**src/rtl/cmd_deserializer_if.sv**
```systemverilog
// Command-side bundle of cmd_deserializer: serial input, the handshake, decoded fields and
// status pulses. master = deserializer, slave = consumer/driver of the serial line.
interface cmd_deserializer_if #(
  parameter int unsigned INBITS = 8,
  parameter int unsigned WIDTH  = 8
);
  logic              commandInput;
  logic              BitValid;
  logic              CmdReady;
  logic              ValidCmd;
  logic              RW;
  logic              ConfigDiv;
  logic [3:0]        Sel;
  logic [31:0]       Din;
  logic [WIDTH-1:0]  Addr;
  logic [INBITS-1:0] inA;
  logic [INBITS-1:0] inB;
  logic              ParErr;
  logic              Overrun;
  logic              Timeout;

  modport master (
    input  commandInput, BitValid, CmdReady,
    output ValidCmd, RW, ConfigDiv, Sel, Din, Addr, inA, inB, ParErr, Overrun, Timeout
  );

  modport slave (
    output commandInput, BitValid, CmdReady,
    input  ValidCmd, RW, ConfigDiv, Sel, Din, Addr, inA, inB, ParErr, Overrun, Timeout
  );
endinterface

```
**src/rtl/cmd_deserializer.sv**
```systemverilog
// Serial command receiver: start/op/payload/parity framing, even-parity check, one-deep output
// buffer with ValidCmd/CmdReady handshake. Optional in-frame idle timeout via CMD_TIMEOUT_EN.
module cmd_deserializer #(
  parameter int unsigned INBITS  = 8,
  parameter int unsigned WIDTH   = 8,
  parameter int unsigned TIMEOUT = 64
) (
  input logic                Clk,
  input logic                Reset,
  cmd_deserializer_if.master bus
);
  localparam int unsigned WR_LEN  = WIDTH + 32;
  localparam int unsigned ALU_LEN = 4 + 2 * INBITS;
  localparam int unsigned MAXP    = (WR_LEN > ALU_LEN) ? WR_LEN : ALU_LEN;
  localparam int unsigned CW      = $clog2(MAXP);

  typedef enum logic [1:0] {S_IDLE, S_OPCODE, S_PAYLOAD, S_PARITY} state_t;

  state_t            state, state_n;
  logic [CW-1:0]     cnt, cnt_n;
  logic [1:0]        op, op_n;
  logic [MAXP-1:0]   sr, sr_n;
  logic              par, par_n;
  logic              frame_done, parity_bad, load;

  logic              valid_q, rw_q, cfg_q, parerr_q, overrun_q;
  logic [3:0]        sel_q, dec_sel;
  logic [31:0]       din_q, dec_din;
  logic [WIDTH-1:0]  addr_q, dec_addr;
  logic [INBITS-1:0] a_q, b_q, dec_a, dec_b;
  logic              dec_rw, dec_cfg;

  // Payload length minus one, so the counter ends the payload when it hits zero.
  function automatic logic [CW-1:0] last_idx(input logic [1:0] o);
    case (o)
      2'b00:   return CW'(WR_LEN - 1);
      2'b01:   return CW'(WIDTH - 1);
      2'b10:   return CW'(31);
      default: return CW'(ALU_LEN - 1);
    endcase
  endfunction

`ifdef CMD_TIMEOUT_EN
  localparam int unsigned IW = $clog2(TIMEOUT + 1);
  logic [IW-1:0] idle_cnt, idle_n;
  logic          to_q, to_n;
`endif

  always_comb begin
    state_n    = state;
    cnt_n      = cnt;
    op_n       = op;
    sr_n       = sr;
    par_n      = par;
    frame_done = 1'b0;
    parity_bad = par ^ bus.commandInput;
    if (bus.BitValid) begin
      case (state)
        S_IDLE: if (bus.commandInput) begin
          state_n = S_OPCODE;
          cnt_n   = '0;
          par_n   = 1'b0;
        end
        S_OPCODE: begin
          op_n  = {op[0], bus.commandInput};
          par_n = par ^ bus.commandInput;
          if (cnt == CW'(1)) begin
            state_n = S_PAYLOAD;
            cnt_n   = last_idx(op_n);
          end else begin
            cnt_n = CW'(1);
          end
        end
        S_PAYLOAD: begin
          sr_n  = {sr[MAXP-2:0], bus.commandInput};
          par_n = par ^ bus.commandInput;
          if (cnt == '0) state_n = S_PARITY;
          else           cnt_n   = cnt - CW'(1);
        end
        default: begin
          state_n    = S_IDLE;
          frame_done = 1'b1;
        end
      endcase
    end
`ifdef CMD_TIMEOUT_EN
    idle_n = idle_cnt;
    to_n   = 1'b0;
    if (state == S_IDLE || bus.BitValid) begin
      idle_n = '0;
    end else if (idle_cnt == IW'(TIMEOUT - 1)) begin
      idle_n  = '0;
      to_n    = 1'b1;
      state_n = S_IDLE;
    end else begin
      idle_n = idle_cnt + IW'(1);
    end
`endif
  end

  // A completed frame loads if the buffer is empty or is being accepted on this same edge.
  assign load = frame_done && !parity_bad && (!valid_q || bus.CmdReady);

  always_comb begin
    dec_rw   = 1'b0;
    dec_cfg  = 1'b0;
    dec_sel  = '0;
    dec_din  = '0;
    dec_addr = '0;
    dec_a    = '0;
    dec_b    = '0;
    case (op)
      2'b00: begin
        dec_rw   = 1'b1;
        dec_addr = sr[WR_LEN-1:32];
        dec_din  = sr[31:0];
      end
      2'b01: dec_addr = sr[WIDTH-1:0];
      2'b10: begin
        dec_cfg = 1'b1;
        dec_din = sr[31:0];
      end
      default: begin
        dec_sel = sr[ALU_LEN-1 -: 4];
        dec_a   = sr[2*INBITS-1 -: INBITS];
        dec_b   = sr[INBITS-1:0];
      end
    endcase
  end

  always_ff @(posedge Clk) begin
    if (Reset) begin
      state     <= S_IDLE;
      cnt       <= '0;
      op        <= '0;
      sr        <= '0;
      par       <= 1'b0;
      valid_q   <= 1'b0;
      rw_q      <= 1'b0;
      cfg_q     <= 1'b0;
      sel_q     <= '0;
      din_q     <= '0;
      addr_q    <= '0;
      a_q       <= '0;
      b_q       <= '0;
      parerr_q  <= 1'b0;
      overrun_q <= 1'b0;
    end else begin
      state     <= state_n;
      cnt       <= cnt_n;
      op        <= op_n;
      sr        <= sr_n;
      par       <= par_n;
      parerr_q  <= frame_done && parity_bad;
      overrun_q <= frame_done && !parity_bad && valid_q && !bus.CmdReady;
      if (load) begin
        valid_q <= 1'b1;
        rw_q    <= dec_rw;
        cfg_q   <= dec_cfg;
        sel_q   <= dec_sel;
        din_q   <= dec_din;
        addr_q  <= dec_addr;
        a_q     <= dec_a;
        b_q     <= dec_b;
      end else if (valid_q && bus.CmdReady) begin
        valid_q <= 1'b0;
      end
    end
  end

`ifdef CMD_TIMEOUT_EN
  always_ff @(posedge Clk) begin
    if (Reset) begin
      idle_cnt <= '0;
      to_q     <= 1'b0;
    end else begin
      idle_cnt <= idle_n;
      to_q     <= to_n;
    end
  end
  assign bus.Timeout = to_q;
`else
  // TIMEOUT has no effect when the timeout feature is compiled out.
  logic unused_timeout;
  assign unused_timeout = ^TIMEOUT;
  assign bus.Timeout    = 1'b0;
`endif

  assign bus.ValidCmd  = valid_q;
  assign bus.RW        = rw_q;
  assign bus.ConfigDiv = cfg_q;
  assign bus.Sel       = sel_q;
  assign bus.Din       = din_q;
  assign bus.Addr      = addr_q;
  assign bus.inA       = a_q;
  assign bus.inB       = b_q;
  assign bus.ParErr    = parerr_q;
  assign bus.Overrun   = overrun_q;
endmodule

```
**src/flat_wrapper.sv**
```systemverilog
// flat-port wrapper written by rule: the top's interface ports become plain ports
module cmd_deserializer_flat 
#(
  parameter int unsigned INBITS  = 8,
  parameter int unsigned WIDTH   = 8,
  parameter int unsigned TIMEOUT = 64
)
  (Clk, Reset, bus_commandInput, bus_BitValid, bus_CmdReady, bus_ValidCmd, bus_RW, bus_ConfigDiv, bus_Sel, bus_Din, bus_Addr, bus_inA, bus_inB, bus_ParErr, bus_Overrun, bus_Timeout);
  cmd_deserializer_if #(.INBITS(INBITS), .WIDTH(WIDTH)) bus_i ();
  input logic Clk;
  input logic Reset;
  input wire logic [$bits(bus_i.commandInput)-1:0] bus_commandInput;
  input wire logic [$bits(bus_i.BitValid)-1:0] bus_BitValid;
  input wire logic [$bits(bus_i.CmdReady)-1:0] bus_CmdReady;
  output wire logic [$bits(bus_i.ValidCmd)-1:0] bus_ValidCmd;
  output wire logic [$bits(bus_i.RW)-1:0] bus_RW;
  output wire logic [$bits(bus_i.ConfigDiv)-1:0] bus_ConfigDiv;
  output wire logic [$bits(bus_i.Sel)-1:0] bus_Sel;
  output wire logic [$bits(bus_i.Din)-1:0] bus_Din;
  output wire logic [$bits(bus_i.Addr)-1:0] bus_Addr;
  output wire logic [$bits(bus_i.inA)-1:0] bus_inA;
  output wire logic [$bits(bus_i.inB)-1:0] bus_inB;
  output wire logic [$bits(bus_i.ParErr)-1:0] bus_ParErr;
  output wire logic [$bits(bus_i.Overrun)-1:0] bus_Overrun;
  output wire logic [$bits(bus_i.Timeout)-1:0] bus_Timeout;
  assign bus_i.commandInput = bus_commandInput;
  assign bus_i.BitValid = bus_BitValid;
  assign bus_i.CmdReady = bus_CmdReady;
  assign bus_ValidCmd = bus_i.ValidCmd;
  assign bus_RW = bus_i.RW;
  assign bus_ConfigDiv = bus_i.ConfigDiv;
  assign bus_Sel = bus_i.Sel;
  assign bus_Din = bus_i.Din;
  assign bus_Addr = bus_i.Addr;
  assign bus_inA = bus_i.inA;
  assign bus_inB = bus_i.inB;
  assign bus_ParErr = bus_i.ParErr;
  assign bus_Overrun = bus_i.Overrun;
  assign bus_Timeout = bus_i.Timeout;
  cmd_deserializer #(.INBITS(INBITS), .WIDTH(WIDTH), .TIMEOUT(TIMEOUT)) u_core (.Clk(Clk), .Reset(Reset), .bus(bus_i));
endmodule
```
**config.mk**
```make
export PLATFORM = asap7
export DESIGN_NAME = cmd_deserializer_flat
export DESIGN_NICKNAME = d
export VERILOG_FILES = /design/src/rtl/cmd_deserializer_if.sv /design/src/rtl/cmd_deserializer.sv /design/src/flat_wrapper.sv
export SDC_FILE = /design/constraint.sdc
export NUM_CORES = 1
export LEC_CHECK = 0
export BUFFER_PORTS_ARGS = -buffer_cell BUFx2_ASAP7_75t_R
export CORE_MARGIN = 1.5
export CORE_UTILIZATION = 55
export CORNER = TC
export CTS_BUF_LIST = BUFx2_ASAP7_75t_R
export DETAILED_ROUTE_END_ITERATION = 7
export GPL_TIMING_DRIVEN = 0
export PLACE_DENSITY = 0.75
export SYNTH_ARGS = -nofsm -noshare
export SYNTH_HDL_FRONTEND = slang
export SYNTH_SLANG_ARGS = --single-unit
```
**constraint.sdc**
```tcl
# times in ps, capacitances in fF
create_clock -name Clk -period 355 [get_ports Clk]
set_clock_uncertainty 15 [all_clocks]
set_input_delay 53.25 -clock Clk [delete_from_list [all_inputs] [get_ports Clk]]
set_output_delay 53.25 -clock Clk [all_outputs]
set_load 2 [all_outputs]
```
==> metrics.txt, run 1 <==
status finished clean; logic gate share of total power 7.1%; Clk Latency, worst-skew pair 83 ps; Initial Utilization 56.11%; asr flop ratio synth 0%; total number of vias 5,730; clock tree buffer depth 2; reg2reg setup slack about 72 ps; RSZ-0062 raised after global routing no; CTS sink cnt 116; worst rel slew slack about three fifths; Worst Hold Depth 3; NumNets Final approximately 720; path depth of the worst reg2reg path 7; count of cell types in the netlist 34; global route total overflow 0; WS Path Type flip-flop to flip-flop; Primary FF master, synth DFFHQNx1; Worst Tran Pin Value 127.6 ps; syn_nets 632; die area 226.6 µm²; hold_sp Reset; M3 WL 835 µm; crit path DAT approximately 340 ps; Ports 71; clock root cell BUFx2; DRC 0; Peak supply drop roughly 1800 µV; reg2reg end u_core.bus.Din[3]; Placed Area 87.51 µm²; Critical Path Max Stage Delay between 50 and 60 ps; P_leak around 91 nW; worst path cell trace BUFx6f, XNOR2x1, OR4x1, BUFx6f, BUFx6f, OR3x1, AOI21x1; antenna-violating nets left 0; M2 Routed Length 640 µm; Worst Path Max Fanout 10; Pint approximately 470 µW; hold endpoint u_core.state[0]; Final Power 658.2 µW; Critical Path End Type flip-flop; final setup margin 71.79 ps; Critical R2R Launch u_core.par; crit path launch type flip-flop; Die X 15.05 µm; Crit path top cell by count BUFx6f; Final Wtd Congestion 0.5380; post-route insts no fill 817; Initial DRC Count around 150; Yosys top cell by area DFFHQNx1; Compound-Gate Fraction of Synth Area 20.12%; number of buffer and inverter stages on the critical path 3; M4 routed WL 103 µm; Clock transition at path regs 33 ps; cells after synthesis around 630; Worst Hold Class input port to flip-flop; Final TNS setup 0 ps; First-pass DRT Iterations 4; Ys Warns 1; Placed Instances 784; largest net degree at the start of global routing 17; critical path data required time 407 ps; Achievable Freq 3531 MHz; Final Max Slew Viols 0; synth top area cells DFFHQNx1 (42%), NAND2x1 (8.2%), OA211x2 (7.7%); H-tree Lvls 4; Total GRT Usage 8.890%; Wirelength per Cell about 2.0 µm; sequential area share after synthesis between 40% and 50%; most common cell in the netlist DFFHQNx1; CP top delay family simple AND/OR/NAND/NOR gates; final worst path period share about four fifths; main combinational cell family by area after synthesis simple AND/OR/NAND/NOR gates; XOR/XNOR share of the synthesized area 1.040%; die span in y 15.05 µm; simple-gate share of the synthesized area 25.00%; Row Count between 40 and 50; Flop pwr share 59.4%; diodes inserted 0; Sw Share 28.73%; Post-DP HPWL 1204 µm; adder-cell share of the synthesized area 0%; Syn Std Cell Area around 80 µm²; fin area 89.96 µm²; switching power 189.1 µW; vias in the first global route 5,356; Synth top cells by count DFFHQNx1 (116), INVx1 (93), NAND2x1 (75); PortBufs 69; Final setup viols 0; area added between synthesis and finish 12.57%; Fin. Hold Viols 0; Tmin final 283.2 ps; syn_area_per_cell 0.1275 µm²; Clock Power Share 33.5%; CTS tree built; worst setup path startpoint u_core.par; number of CTS-inserted buffers 17; share of layout cells above drive strength 1 37.86%; post-place setup slack between 60 and 70 ps; final wirelength 1635 µm; PD cells 7316 nW/µm²; CP max stage cell DFFHQNx1; core area 142.4 µm²; first-pass GRT wire length 2592 µm; Synth top area share 42.33%; max cap viols 0; Resized Gates After CTS 0; DR vias/cell 7.013; post-synthesis register bit count 116
## through the flow
step | utilization, % | hold slack, ps
after detailed placement | 61.45 | 52.81
after CTS | 63.11 | 2.292
after global placement | 61.45 | 52.55
after global routing | 63.17 | 0.9636
after floorplan | - | 48.50
final | 63.17 | 5.750
## logic make-up after synthesis
kind of cell,count (synthesis)
flip-flops,116
XOR/XNOR,5
other,1
AND/OR/NAND/NOR,219
buffers and inverters,149
AO/OA/AOI/OAI,137
## flip-flops by register name, indices dropped and copies added, names as in the netlist
register and flops:
u_core.bus.Overrun 1, u_core.bus.inA 8, u_core.sr 40, u_core.bus.inB 8
u_core.cnt 6, u_core.bus.ConfigDiv 1, u_core.bus.ParErr 1, u_core.bus.RW 1
u_core.bus.Sel 4, u_core.op 2, u_core.bus.Addr 8, u_core.bus.Din 32
u_core.bus.ValidCmd 1, u_core.state 2, u_core.par 1
## cell type report
| cell class | instances | area (µm²) |
|---|---|---|
| Sequential cell | 116 | 33.83 |
| Clock inverter | 15 | 1.137 |
| Tie cell | 1 | 0.04374 |
| Clock buffer | 17 | 1.239 |
| Multi-Input combinational cell | 361 | 36.89 |
| Fill cell | 782 | 52.46 |
| Inverter | 93 | 4.068 |
| Timing Repair Buffer | 70 | 5.103 |
| Tap cell | 88 | 2.566 |
| Buffer | 56 | 5.088 |
## metal layers
layer | vias up | global-route usage [%] | share of wire (%)
M1 | 2277 | - | -
M2 | 3086 | 18.93 | 39
M5 | 0 | 2.999 | 3.4
M6 | 0 | 0 | 0
M3 | 289 | 18.74 | 51
M7 | - | 0 | 0
M4 | 78 | 2.356 | 6.3
## tightest hold or removal path: stages
cell and delay [ps]:
BUFx2 14, BUFx2 34, AOI211x1 16
## power by group through the flow
stage / registers, mW / logic [mW] / clock network, mW
after floorplan: 0.408 / 0.0397 / 0
after global placement: 0.408 / 0.0453 / 0
after detailed placement: 0.408 / 0.0461 / 0
after CTS: 0.391 / 0.0462 / 0.222
after global routing: 0.391 / 0.0487 / 0.235
final: 0.391 / 0.0467 / 0.221
## worst max-delay path by stage
stage / depth (start not counted) / end / slack (ps)
after CTS: 7 / u_core.bus.Din[3] / 73
after detailed placement: 8 / u_core.bus.Din[23] / 64
after global placement: 8 / u_core.bus.Din[25] / 69
after global routing: 7 / u_core.bus.Din[3] / 65
final: 7 / u_core.bus.Din[3] / 72
after floorplan: 7 / u_core.bus.Din[6] / 94
## what timing repair did
item                                   4_1_cts  5_1_grt
endpoints found under the hold margin        0        1
setup buffers                                0        0
hold buffers                                 0        1
## cells in the final DEF (no fill, tap or decap), types with 6 or more instances in the layout
cell type | netlist | layout
AND2x2 | 19 | 19
AOI21x1 | 21 | 21
NAND2x1 | 75 | 75
OR3x1 | 43 | 43
OR5x1 | 20 | 20
BUFx3 | 8 | 8
AND4x1 | 6 | 6
AND3x1 | 20 | 20
BUFx2 | 37 | 124
NOR2x1 | 28 | 28
INVx1 | 93 | 93
BUFx6f | 9 | 9
OAI22x1 | 8 | 8
DFFHQNx1 | 116 | 116
OA211x2 | 53 | 53
OA21x2 | 38 | 38
(Power assumes the default switching activity.)
==> run 2: changes to the inputs <==
--- a/config.mk
+++ b/config.mk
@@ -12,7 +12,7 @@
 export CTS_BUF_LIST = BUFx2_ASAP7_75t_R
 export DETAILED_ROUTE_END_ITERATION = 7
 export GPL_TIMING_DRIVEN = 0
-export PLACE_DENSITY = 0.75
+export PLACE_DENSITY = 0.78
 export SYNTH_ARGS = -nofsm -noshare
 export SYNTH_HDL_FRONTEND = slang
 export SYNTH_SLANG_ARGS = --single-unit
==> constraint.sdc (replaced) <==
# times in ps, capacitances in fF
create_clock -name Clk -period 250 [get_ports Clk]
set_clock_uncertainty 15 [all_clocks]
set_input_delay 37.5 -clock Clk [delete_from_list [all_inputs] [get_ports Clk]]
set_output_delay 37.5 -clock Clk [all_outputs]
set_load 2 [all_outputs]
==> run 2 against run 1 <==
The flow now finishes with violations (setup timing). Die area unchanged. Count of clock-buffer cells in the layout increased by 1. First-iteration DRC count decreased by 4.1%. Sequential power increased by 42%. Power increased by 42%. Hold slack improved by 0.97 ps. Via count increased by 5.3%. Critical path type unchanged. Largest power group unchanged.
==> metrics.txt, run 2 (same netlist as run 1, synthesis figures left out) <==
final setup margin -20.57 ps (-92.36 ps); Fin. Hold Viols 0 (unchanged); critical path data required time 305 ps (-103 ps); Row Count 44 (unchanged); most frequent cells in the layout BUFx2 (117), DFFHQNx1 (116), INVx1 (91); crit path DAT 325 ps (-10 ps); DRC 0 (unchanged); area added between synthesis and finish 18.24%; PD cells 9918 nW/µm² (+36%); core area 142.4 µm² (unchanged); die span in y 15.05 µm (unchanged); status finished with violations; Final setup viols 78 (+78); post-route insts no fill 847 (+3.7%); H-tree Lvls 4 (unchanged); final wirelength 1708 µm (+4.5%); Critical Path End Type flip-flop; share of layout cells above drive strength 1 41.37% (+3.5 points); Critical R2R Launch u_core.state[0]; reg2reg setup slack -21 ps (-92 ps); worst setup path startpoint u_core.state[0]; first-pass GRT wire length 2683 µm (+3.5%); Ports 71 (unchanged); Initial DRC Count 142 (-4.1%); Placed Area 87.68 µm² (+0.20%); hold endpoint u_core.state[0]; number of CTS-inserted buffers 17 (unchanged); max cap viols 0 (unchanged); failing checks setup timing; global route total overflow 0 (unchanged); Final TNS setup -736.2 ps (-736.2 ps); vias in the first global route 5,464 (+2.0%); CTS sink cnt 116 (unchanged); Final Wtd Congestion 0.5403 (+0.43%); Worst Tran Pin Value 75.28 ps (-52.37 ps); largest net degree at the start of global routing 17 (unchanged); Wirelength per Cell 2.017 µm (+0.76%); Final Power 937.2 µW (+42%); RSZ-0062 raised after global routing yes; largest reg by FF count u_core.sr; total number of vias 6,035 (+5.3%); Worst Path Max Fanout 10 (unchanged); die area 226.6 µm² (unchanged); Clk Latency, worst-skew pair 84 ps (+2 ps); most common cell after layout, fill and taps aside BUFx2; Worst Hold Class input port to flip-flop; diodes inserted 0 (unchanged); M2 Routed Length 635 µm (-0.78%); fin area 94.49 µm² (+5.0%); Tmin final 270.6 ps (-12.64 ps); NumNets Final 751 (+4.2%); PortBufs 69 (unchanged); M4 routed WL 135 µm (+31%); Clock transition at path regs 32 ps (-2 ps); Peak supply drop 2717 µV (+55%); Total GRT Usage 9.179% (+0.29 points); clock root cell BUFx2; worst rel slew slack 76.48% (+16 points); Initial Utilization 56.11% (unchanged); antenna-violating nets left 0 (unchanged); P_leak 102.1 nW (+12%); Post-DP HPWL 1191 µm (-1.0%); final hold slack 6.725 ps (+0.9744 ps); First-pass DRT Iterations 4 (unchanged); DR vias/cell 7.125 (+1.6%); clock tree buffer depth 2 (unchanged); crit path launch type flip-flop; Placed Instances 784 (unchanged); CTS tree built; M3 WL 890 µm (+6.6%); reg2reg end u_core.bus.Addr[2]; hold_sp Reset; Final Max Slew Viols 0 (unchanged); WS Path Type flip-flop to flip-flop; Die X 15.05 µm (unchanged); max reg flops 40 (unchanged); final worst path period share 108.2% (+28 points); Achievable Freq 3696 MHz (+4.7%); path depth of the worst reg2reg path 6 (-1); Worst Hold Depth 4 (+1)
==> run 2: cell count changes in the layout (fill, tap and decap cells not counted), moves of 2 or more <==
cell | before | now
BUFx6f | 9 | 22
INVx2 | 5 | 11
INVx1 | 93 | 91
BUFx2 | 124 | 117
BUFx4f | 1 | 3
AND3x1 | 20 | 18
NAND2x1 | 75 | 73
AND3x2 | 0 | 2
BUFx3 | 8 | 27
BUFx12f | 1 | 5
INVx4 | 5 | 1
NAND2x2 | 0 | 2
==> run 2: final cells by class <==
type	count	area, µm²
Fill cell	770	47.92
Multi-Input combinational cell	361	37.27
Sequential cell	116	33.83
Timing Repair Buffer	101	8.486
Buffer	55	5.963
Inverter	93	4.097
Tap cell	88	2.566
Clock buffer	18	1.312
Clock inverter	14	0.9331
Tie cell	1	0.04374
==> run 2: repair_timing <==
item                                    4_1_cts  5_1_grt
endpoints found under the setup margin      107       89
setup buffers                                18        5
resized for setup                            40       18
cloned                                        3        2
hold endpoints to repair                      6        1
hold buffers                                  3        1
pin swaps                                     6       30
==> run 2: per-stage QoR <==
stage               utilization [%]  setup slack, ps
finish                        66.35           -20.57
global route                  66.35           -23.66
CTS                           65.46           -17.74
detailed placement            61.57           -24.05
global placement              61.57           -23.17
floorplan                         -           -9.709
==> run 2: worst max path at each step <==
stage,to,slack (ps),cells after the start
floorplan,u_core.bus.Din[6],-10,7
global placement,u_core.bus.Din[27],-23,8
detailed placement,u_core.bus.Din[4],-24,7
CTS,u_core.bus.Din[30],-18,7
global route,u_core.bus.Din[4],-24,7
finish,u_core.bus.Addr[2],-21,6
==> run 2: report_power, final <==
group | internal, mW | leakage [nW] | switching, mW
Combinational | 0.0348 | 74.6 | 0.0467
Sequential | 0.550 | 25.4 | 0.00368
Clock | 0.0896 | 2.15 | 0.212
Total | 0.675 | 102 | 0.262
==> run 2: worst max-delay path: stages (launching register included) <==
cell and delay, ps:
DFFHQNx1 68, OR2x2 32, OR4x1 41, BUFx6f 27, BUFx6f 28, NAND2x1 13
OA211x2 29
==> run 2: routing by layer <==
metal / up-vias / global-route usage, % / part of all wire, %
M7: - / 0 / 0
M6: 0 / 0 / 0
M5: 0 / 2.604 / 2.8
M4: 72 / 2.512 / 7.9
M3: 390 / 19.43 / 52
M2: 3236 / 19.80 / 37
M1: 2337 / - / -
==> run 3: changes to the inputs <==
--- a/config.mk
+++ b/config.mk
@@ -12,7 +12,7 @@
 export CTS_BUF_LIST = BUFx2_ASAP7_75t_R
 export DETAILED_ROUTE_END_ITERATION = 7
 export GPL_TIMING_DRIVEN = 0
-export PLACE_DENSITY = 0.78
+export PLACE_DENSITY = 0.75
 export SYNTH_ARGS = -nofsm -noshare
 export SYNTH_HDL_FRONTEND = slang
 export SYNTH_SLANG_ARGS = --single-unit
==> constraint.sdc (replaced) <==
# times in ps, capacitances in fF
create_clock -name Clk -period 301 [get_ports Clk]
set_clock_uncertainty 15 [all_clocks]
set_input_delay 45.15 -clock Clk [delete_from_list [all_inputs] [get_ports Clk]]
set_output_delay 45.15 -clock Clk [all_outputs]
set_load 2 [all_outputs]
==> run 3 against run 2 <==
The run now ends clean. Combinational power down 32%. First-iteration DRC count fell by 7.0%. Wire length is 3.8% lower. Critical endpoint is now u_core.bus.Din[3]. Largest power group unchanged.
==> metrics.txt, run 3 (same netlist as run 1, synthesis figures left out) <==
P_leak 91.63 nW (-10%); diodes inserted 0 (unchanged); CTS tree built; share of layout cells above drive strength 1 38.03% (-3.3 points); Tmin final 282.8 ps (+12.22 ps); antenna-violating nets left 0 (unchanged); PD cells 8627 nW/µm² (-13%); Post-CTS Setup Bufs 0 (-18); NumNets Final 723 (-3.7%); Ports 71 (unchanged); filler cell count in the final layout 778 (+1.0%); multi-input logic area 36.89 µm² (-1.0%); worst setup path startpoint u_core.par; Placed Area 87.51 µm² (-0.20%); Post-DP HPWL 1204 µm (+1.0%); final worst path period share 93.95% (-14 points); Hold Buf Count CTS 2 (-1); global route total overflow 0 (unchanged); Resized Gates After CTS 0 (-100%); crit path launch type flip-flop; Worst Hold Class input port to flip-flop; Achievable Freq 3536 MHz (-4.3%); core area 142.4 µm² (unchanged); max cap viols 0 (unchanged); Worst Path Max Fanout 10 (unchanged); critical path data required time 353 ps (+49 ps); Fin. Hold Viols 0 (unchanged); largest net degree at the start of global routing 17 (unchanged); number of CTS-inserted buffers 17 (unchanged); die area 226.6 µm² (unchanged); DR vias/cell 7.079 (-0.64%); Worst Tran Pin Value 126.9 ps (+51.60 ps); DRC 0 (unchanged); max reg flops 40 (unchanged); crit path DAT 335 ps (+10 ps); RSZ-0062 raised after global routing no; Initial DRC Count 132 (-7.0%); Initial Utilization 56.11% (unchanged); CP Capture Point u_core.bus.Din[3]; clock root cell BUFx2; Clk Latency, worst-skew pair 83 ps (-2 ps); PortBufs 69 (unchanged); Critical R2R Launch u_core.par; Row Count 44 (unchanged); Final Power 777.3 µW (-17%); area added between synthesis and finish 12.75%; final wirelength 1643 µm (-3.8%); fin area 90.10 µm² (-4.6%); vias in the first global route 5,369 (-1.7%); CTS sink cnt 116 (unchanged); worst rel slew slack 60.35% (-16 points); clock tree buffer depth 2 (unchanged); Clock transition at path regs 33 ps (+2 ps); Final TNS setup 0 ps (+736.2 ps); path depth of the worst reg2reg path 7 (+1); Critical Path End Type flip-flop; die span in y 15.05 µm (unchanged); reg2reg setup slack 18 ps (+39 ps); First-pass DRT Iterations 4 (unchanged); WS Path Type flip-flop to flip-flop; H-tree Lvls 4 (unchanged); most frequent cells in the layout BUFx2 (126), DFFHQNx1 (116), INVx1 (93); Peak supply drop 2074 µV (-24%); largest reg by FF count u_core.sr; final hold slack 12.94 ps (+6.220 ps); reg2reg end u_core.bus.Din[3]; Final Wtd Congestion 0.5380 (-0.43%); first-pass GRT wire length 2594 µm (-3.3%); most common cell after layout, fill and taps aside BUFx2; Die X 15.05 µm (unchanged); register area 33.83 µm² (unchanged); Total GRT Usage 8.893% (-0.29 points); status finished clean; Final Max Slew Viols 0 (unchanged); total number of vias 5,798 (-3.9%); Wirelength per Cell 2.006 µm (-0.52%); Final setup viols 0 (-100%)
run 3: cell types whose count changed in the layout (fill, tap and decap cells not counted), moves of 4 or more:
| cell | before | now |
|---|---|---|
| INVx4 | 1 | 5 |
| BUFx6f | 22 | 9 |
| INVx2 | 11 | 5 |
| BUFx12f | 5 | 1 |
| BUFx2 | 117 | 126 |
| BUFx3 | 27 | 8 |
run 3: worst min path at each step:
stage	startpoint	endpoint	slack, ps	depth (start not counted)
6_report	Reset	u_core.state[0]	13	4
5_1_grt	bus_CmdReady	u_core.bus.Overrun	7	4
4_1_cts	bus_commandInput	u_core.sr[0]	2	3
3_5_place_dp	u_core.sr[31]	u_core.bus.Din[31]	53	2
3_3_place_gp	u_core.sr[31]	u_core.bus.Din[31]	53	2
2_1_floorplan	u_core.sr[31]	u_core.bus.Din[31]	49	2
run 3: layout make-up:
cell class | instances | share of cell area [%]
multi-input cells | 361 | 40.94
flip-flops and latches | 116 | 37.54
repair buffers | 72 | 5.825
plain buffers | 56 | 5.647
inverters | 93 | 4.515
well taps | 88 | 2.848
clock buffers | 17 | 1.375
clock inverters | 15 | 1.262
tie cells | 1 | 0.04854
run 3: worst max-delay path, cell delays in order, from the launching register on:
cell      delay, ps
DFFHQNx1         58
BUFx6f           25
XNOR2x1          28
OR4x1            44
BUFx6f           23
BUFx6f           23
OR3x1            34
AOI21x1          14
run 3: per-stage QoR:
step	worst slack (ps)	std cells	util (%)
finish	18.21	819	63.27
global route	11.41	819	63.27
CTS	18.77	818	63.22
detailed placement	18.51	784	61.45
global placement	23.12	784	61.45
floorplan	39.79	627	-
run 3: per-layer routing:
layer	global-route usage [%]	wire [µm]
M2	18.92	639
M5	2.999	57
M3	18.74	839
M6	0	0
M7	0	0
M4	2.391	107
run 3: power breakdown:
part | switching, mW | internal [mW]
clock | 0.185 | 0.0759
sequential | 0.00394 | 0.457
combinational | 0.0350 | 0.0206
